`src/rtl/alu16_pkg.sv`:
```
// Shared constants for the 16-bit ALU: default width, NZVC flag bit positions and op-codes.
package alu16_pkg;

  localparam int WIDTH_DEFAULT = 16;

  localparam int FLAG_N = 3;
  localparam int FLAG_Z = 2;
  localparam int FLAG_V = 1;
  localparam int FLAG_C = 0;

  typedef enum logic {
    OP_ADD = 1'b0,
    OP_NEG = 1'b1
  } alu_op_e;

endpackage

```
`src/rtl/adder_16bits.sv`:
```
// Ripple-carry adder built from full-adder cells; exposes carry into and out of the MSB
// so the caller can derive signed overflow.
module adder_16bits
  import alu16_pkg::*;
#(
  parameter int WIDTH = WIDTH_DEFAULT
) (
  input  logic [WIDTH-1:0] a,
  input  logic [WIDTH-1:0] b,
  input  logic             cin,
  output logic [WIDTH-1:0] sum,
  output logic             cout,
  output logic             c_msb
);

  logic [WIDTH:0] carry;

  assign carry[0] = cin;

  generate
    for (genvar gi = 0; gi < WIDTH; gi++) begin : g_fa
      assign sum[gi]     = a[gi] ^ b[gi] ^ carry[gi];
      assign carry[gi+1] = (a[gi] & b[gi]) | (carry[gi] & (a[gi] ^ b[gi]));
    end
  endgenerate

  assign cout  = carry[WIDTH];
  assign c_msb = carry[WIDTH-1];

endmodule

```
`src/rtl/alu_16bits.sv`:
```
// Add / negate-B ALU sharing one adder, with combinational NZVC flags and an optional
// registered status copy enabled by the ALU16_FLAG_REG_EN macro.
module alu_16bits
  import alu16_pkg::*;
#(
  parameter int WIDTH = WIDTH_DEFAULT
) (
  input  logic             clk,
  input  logic             rst,
  input  logic [WIDTH-1:0] A,
  input  logic [WIDTH-1:0] B,
  input  logic             ALU_CTRL,
  output logic [WIDTH-1:0] S,
  output logic [3:0]       NZVC,
  output logic [3:0]       NZVC_Q
);

  logic [WIDTH-1:0] op_x;
  logic [WIDTH-1:0] op_y;
  logic             carry_out;
  logic             carry_msb;

  // Negation is 0 + ~B + 1, so both ops reuse the same adder with carry-in = ALU_CTRL.
  assign op_x = (ALU_CTRL == OP_NEG) ? '0 : A;
  assign op_y = (ALU_CTRL == OP_NEG) ? ~B : B;

  adder_16bits #(.WIDTH(WIDTH)) u_adder (
    .a     (op_x),
    .b     (op_y),
    .cin   (ALU_CTRL),
    .sum   (S),
    .cout  (carry_out),
    .c_msb (carry_msb)
  );

  always_comb begin
    NZVC         = '0;
    NZVC[FLAG_N] = S[WIDTH-1];
    NZVC[FLAG_Z] = (S == '0);
    NZVC[FLAG_V] = carry_msb ^ carry_out;
    NZVC[FLAG_C] = carry_out;
  end

`ifdef ALU16_FLAG_REG_EN
  logic [3:0] nzvc_q_reg;

  always_ff @(posedge clk) begin
    if (rst) begin
      nzvc_q_reg <= '0;
    end else begin
      nzvc_q_reg <= NZVC;
    end
  end

  assign NZVC_Q = nzvc_q_reg;
`else
  logic unused_clk_rst;

  assign unused_clk_rst = clk ^ rst;
  assign NZVC_Q         = '0;
`endif

endmodule

```
`config.mk`:
```
export PLATFORM = asap7
export DESIGN_NAME = alu_16bits
export DESIGN_NICKNAME = d
export VERILOG_FILES = /design/src/rtl/alu16_pkg.sv /design/src/rtl/adder_16bits.sv /design/src/rtl/alu_16bits.sv
export SDC_FILE = /design/constraint.sdc
export NUM_CORES = 1
export LEC_CHECK = 0
export BUFFER_PORTS_ARGS = -buffer_cell BUFx4_ASAP7_75t_R
export CORE_MARGIN = 1.5
export CORE_UTILIZATION = 44
export CORNER = TC
export DETAILED_ROUTE_END_ITERATION = 6
export GPL_ROUTABILITY_DRIVEN = 0
export GPL_TIMING_DRIVEN = 0
export PLACE_DENSITY = 0.93
export SLEW_MARGIN = 0
export SYNTH_ARGS = -nofsm -noshare
export SYNTH_HDL_FRONTEND = slang
export SYNTH_SLANG_ARGS = --single-unit
```
`constraint.sdc`:
```
# times in ps, capacitances in fF
create_clock -name vclk -period 1480
set_clock_uncertainty 5 [all_clocks]
set_input_delay 296 -clock vclk [all_inputs]
set_output_delay 296 -clock vclk [all_outputs]
set_load 1 [all_outputs]
```
==> flow_metrics.env, run 1 <==
export IMPL_status="completed"
export IMPL_required_ps=1179
export IMPL_initial_core_util=0.462
export IMPL_wl_m2_um=76
export IMPL_crit_path_end_kind="output pin"
export IMPL_routed_via_density=4.97
export IMPL_critical_path_startpoint_type="input pin"
export IMPL_synth_area_um2=9.97
export IMPL_grt_usage=0.0570
export IMPL_crit_top_cell="FAx1"
export IMPL_placed_area_um2=16.4
export IMPL_die_w_um=7.76
export IMPL_ant_nets=0
export IMPL_num_vias=890
export IMPL_critical_path_max_stage_delay_ps=65
export IMPL_synth_warnings=1
export IMPL_overflow=0
export IMPL_irDropWorstVdd_mv=0.510
export IMPL_min_period_ps=1431
export IMPL_die_y_um=7.76
export IMPL_drt_pass1_iter_count=2
export IMPL_grt_max_degree=11
export IMPL_core_um2=21.6
export IMPL_worstPathArrival_ps=1130
export IMPL_cp_slowest_cell="FAx1"
export IMPL_startpoint="ALU_CTRL"
export IMPL_total_leakage_power_nw=13.2
export IMPL_area_growth_pct=65.6
export IMPL_drv_slew=0
export IMPL_die_area_um2=60.2
export IMPL_drive_gt1_frac=0.572
export IMPL_diodes=0
export IMPL_wl_um=278
export IMPL_min_from="ALU_CTRL"
export IMPL_seqCellArea_um2=0
export IMPL_max_slew_worst_pin_slew_ps=64.4
export IMPL_cap_violations=0
export IMPL_final_period_utilization=0.967
export IMPL_final_setup_tns_ps=0
export IMPL_power_density_mw_per_mm2=1310
export IMPL_hold_path_class="input pin to output pin"
export IMPL_setup_viol=0
export IMPL_final_nets=196
export IMPL_syn_avg_cell_area_um2=0.112
export IMPL_synthCells=89
export IMPL_highest_layer="M5"
export IMPL_final_clkbuf_count=0
export IMPL_cts_hold_buf=0
export IMPL_wl_m3_um=130
export IMPL_nFlopsAndLatches=0
export IMPL_crit_fanout=10
export IMPL_final_area_um2=16.5
export IMPL_synth_yosys_seq_area_share=0
export IMPL_drc=0
export IMPL_max_slew_margin=0.799
export IMPL_ios=59
export IMPL_timing_hold_ws_ps=664
export IMPL_synth_cell_types=17
export IMPL_hold_violations=0
export IMPL_grt_setup_unrepaired="false"
export IMPL_max_clock_freq_ghz=0.699
export IMPL_post_drt_wl_per_cell_um=1.55
export IMPL_grt_pass1_vias=991
export IMPL_row_count=17
export IMPL_wl_m4_um=41
export IMPL_worstSetupPathType="input pin to output pin"
export IMPL_port_buffers=52
export IMPL_grt_pass1_wl_um=442
export IMPL_dpl_hpwl_um=269
export IMPL_drt_initial_drc_count=24
==> logic make-up after synthesis <==
kind of cell / count (synthesis) / share of synthesized area
xor gates and xnor gates: 17 / 0.273
adders and majority gates: 14 / 0.287
and+or+nand+nor: 25 / 0.228
buffers and inverters: 26 / 0.149
other: 1 / 0.00439
AOI/OAI and AO/OA: 6 / 0.0585
==> worst max-delay path, delay by kind of cell <==
family                     cells  cell delay, ps
adders and majority gates     14             363
buffers and inverters         17             333
and+or+nand+nor                4             133
==> cell type report <==
class,count,area (um^2)
fill,126,5.04
tap,34,0.991
timing repair buffer,53,5.39
tie,4,0.175
inverter,17,0.758
multi-input combinational,62,8.44
buffer,9,0.758
==> placed cells by master, fill, tap and decap left out <==
master,n
BUFx4,52
XNOR2x2,16
INVx1,16
NAND2x1,14
FAx1,14
BUFx2,6
TIELOx1,4
BUFx3,3
AND3x1,3
NOR2x1,3
AO21x1,3
OR4x1,2
OR5x1,2
OA21x2,2
BUFx6f,1
INVx2,1
AOI21x1,1
XOR2x2,1
AND2x2,1
==> routing by layer <==
metal  track usage  up-vias
M1               -      339
M2           0.103      456
M3           0.123       69
M4          0.0257       26
M5          0.0247        0
M6               0        0
M7               0        -
==> synth_stat cells (2+ instances only) <==
cell,number,share of area
OR5x1,2,0.023
XNOR2x2,16,0.26
AND3x1,3,0.026
NAND2x1,14,0.12
NOR2x1,3,0.026
OA21x2,2,0.020
FAx1,14,0.29
BUFx2,8,0.058
INVx1,16,0.070
OR4x1,2,0.020
AO21x1,3,0.026
==> power by group <==
part | internal (mW) | switching [mW] | total, mW
combinational | 0.0129 | 0.00862 | 0.0216
sequential | 0 | 0 | 0
clock | 0 | 0 | 0
total | 0.0129 | 0.00862 | 0.0216
==> path summary, 6_finish.rpt <==
check	to	slack [ps]	depth (start not counted)
worst max-delay path	NZVC[2]	49	35
worst min-delay path	NZVC[1]	664	4
==> metrics by stage <==
stage	util	setup slack (ps)	power, mW	cells
4_1_cts	0.761	18.4	0.0217	178
5_1_grt	0.766	1.50	0.0225	179
3_3_place_gp	0.761	38.8	0.0213	178
6_report	0.766	48.8	0.0216	179
2_1_floorplan	-	98.0	0.0115	92
3_5_place_dp	0.761	20.9	0.0216	178
==> what timing repair did <==
action | 4_1_cts | 5_1_grt
gates resized for setup | 0 | 2
endpoints found under the setup margin | 0 | 1
setup buffers | 0 | 1
endpoints found under the hold margin | 0 | 0
No activity file was read; power rests on OpenSTA's default activity.
==> run 2: changes to the inputs <==
--- a/config.mk
+++ b/config.mk
@@ -6,13 +6,15 @@
 export NUM_CORES = 1
 export LEC_CHECK = 0
 export BUFFER_PORTS_ARGS = -buffer_cell BUFx4_ASAP7_75t_R
-export CORE_MARGIN = 1.5
-export CORE_UTILIZATION = 44
+export CELL_PAD_IN_SITES_DETAIL_PLACEMENT = 0
+export CELL_PAD_IN_SITES_GLOBAL_PLACEMENT = 1
+export CORE_MARGIN = 1
+export CORE_UTILIZATION = 30
 export CORNER = TC
 export DETAILED_ROUTE_END_ITERATION = 6
 export GPL_ROUTABILITY_DRIVEN = 0
 export GPL_TIMING_DRIVEN = 0
-export PLACE_DENSITY = 0.93
+export PLACE_DENSITY = 0.92
 export SLEW_MARGIN = 0
 export SYNTH_ARGS = -nofsm -noshare
 export SYNTH_HDL_FRONTEND = slang
==> flow_metrics.env, run 2 (same netlist as run 1, synthesis figures left out) <==
export IMPL_status="completed"
export IMPL_worstSetupPathType="input pin to output pin"
export IMPL_die_w_um=7.77
export IMPL_final_clkbuf_count=0
export IMPL_min_period_ps=1425
export IMPL_wl_m4_um=37
export IMPL_wl_um=256
export IMPL_diodes=0
export IMPL_cts_hold_buf=0
export IMPL_core_um2=32.5
export IMPL_min_from="A[5]"
export IMPL_irDropWorstVdd_mv=0.579
export IMPL_grt_usage=0.0545
export IMPL_drt_pass1_iter_count=2
export IMPL_ios=59
export IMPL_grt_pass1_wl_um=428
export IMPL_grt_max_degree=11
export IMPL_required_ps=1179
export IMPL_hold_path_class="input pin to output pin"
export IMPL_die_y_um=7.77
export IMPL_overflow=0
export IMPL_cap_violations=0
export IMPL_drv_slew=0
export IMPL_die_area_um2=60.3
export IMPL_drc=0
export IMPL_critical_path_max_stage_delay_ps=72
export IMPL_area_growth_pct=69.6
export IMPL_max_slew_worst_pin_slew_ps=73.4
export IMPL_layout_common_cells="BUFx4 (52), XNOR2x2 (16), INVx1 (16), NAND2x1 (14), FAx1 (14)"
export IMPL_final_util=0.521
export IMPL_num_vias=893
export IMPL_grt_pass1_vias=1005
export IMPL_drt_initial_drc_count=27
export IMPL_row_count=21
export IMPL_final_nets=197
export IMPL_power_density_mw_per_mm2=1290
export IMPL_final_period_utilization=0.963
export IMPL_drive_gt1_frac=0.575
export IMPL_max_slew_margin=0.771
export IMPL_multi_input_comb_area_um2=8.44
export IMPL_fillCellCount=194
export IMPL_whs_endpoint="S[5]"
export IMPL_routed_via_density=4.75
export IMPL_cp_slowest_cell="FAx1"
export IMPL_grt_setup_unrepaired="false"
export IMPL_critical_path_startpoint_type="input pin"
export IMPL_post_drt_wl_per_cell_um=1.36
export IMPL_port_buffers=52
export IMPL_setup_viol=0
export IMPL_worstPathArrival_ps=1124
export IMPL_hold_violations=0
export IMPL_initial_core_util=0.307
export IMPL_dpl_hpwl_um=238
export IMPL_nFlopsAndLatches=0
export IMPL_total_leakage_power_nw=13.4
export IMPL_final_common_cell="BUFx4"
export IMPL_wl_m3_um=126
export IMPL_wl_m2_um=74
export IMPL_hold_depth=4
export IMPL_power_mw=0.0219
export IMPL_crit_path_end_kind="output pin"
export IMPL_crit_fanout=10
export IMPL_final_setup_tns_ps=0
export IMPL_max_clock_freq_ghz=0.702
export IMPL_crit_top_cell="FAx1"
export IMPL_seqCellArea_um2=0
export IMPL_ant_nets=0
==> run 2: cell types whose count changed in the layout (fill, tap and decap cells not counted), sizes merged <==
cell  change
BUF       +1
==> run 2: power by group <==
group | switching, mW | internal (mW)
Combinational | 0.00863 | 0.0132
Clock | 0 | 0
Sequential | 0 | 0
==> run 2: metrics by stage <==
stage          cells  hold WS (ps)  instance area [um^2]  setup slack [ps]
2_1_floorplan     92           617                  10.1              98.0
3_3_place_gp     186           664                  16.6              32.1
3_5_place_dp     186           664                  16.6              22.3
4_1_cts          186           665                  16.6              18.4
5_1_grt          188           667                  16.9            0.0824
6_report         188           664                  16.9              55.4
==> run 2: layer usage <==
layer	GRT usage	share of wire	vias to the layer above
M3	0.122	0.49	70
M5	0.0116	0.070	0
M2	0.0961	0.29	457
M4	0.0343	0.14	25
M6	0	0	0
M1	-	-	341
M7	0	0	-
==> run 2: critical path, delay by kind of cell <==
| family | cells | cell delay [ps] |
|---|---|---|
| fa+ha+maj | 14 | 368 |
| buf+inv | 16 | 297 |
| simple gates | 3 | 115 |
| xor+xnor | 1 | 42 |
==> run 2: final cells by class <==
type / count / area share
tie: 4 / 0.0103
inverter: 17 / 0.0457
multi-input combinational: 62 / 0.499
tap: 42 / 0.0724
timing repair buffer: 54 / 0.324
buffer: 9 / 0.0483
==> run 2: how the worst max path moves through the flow <==
stage,endpoint,from,depth (start not counted),slack (ps)
final,NZVC[2],ALU_CTRL,34,55
after global routing,NZVC[2],ALU_CTRL,35,0.08
after CTS,NZVC[2],ALU_CTRL,35,18
after detailed placement,NZVC[2],ALU_CTRL,35,22
after global placement,NZVC[2],ALU_CTRL,35,32
after floorplan,NZVC[2],ALU_CTRL,33,98
==> run 2: timing repair <==
action                     in CTS  in global routing
setup buffers                   0                  2
setup endpoints to repair       0                  1
resized for setup               0                  5
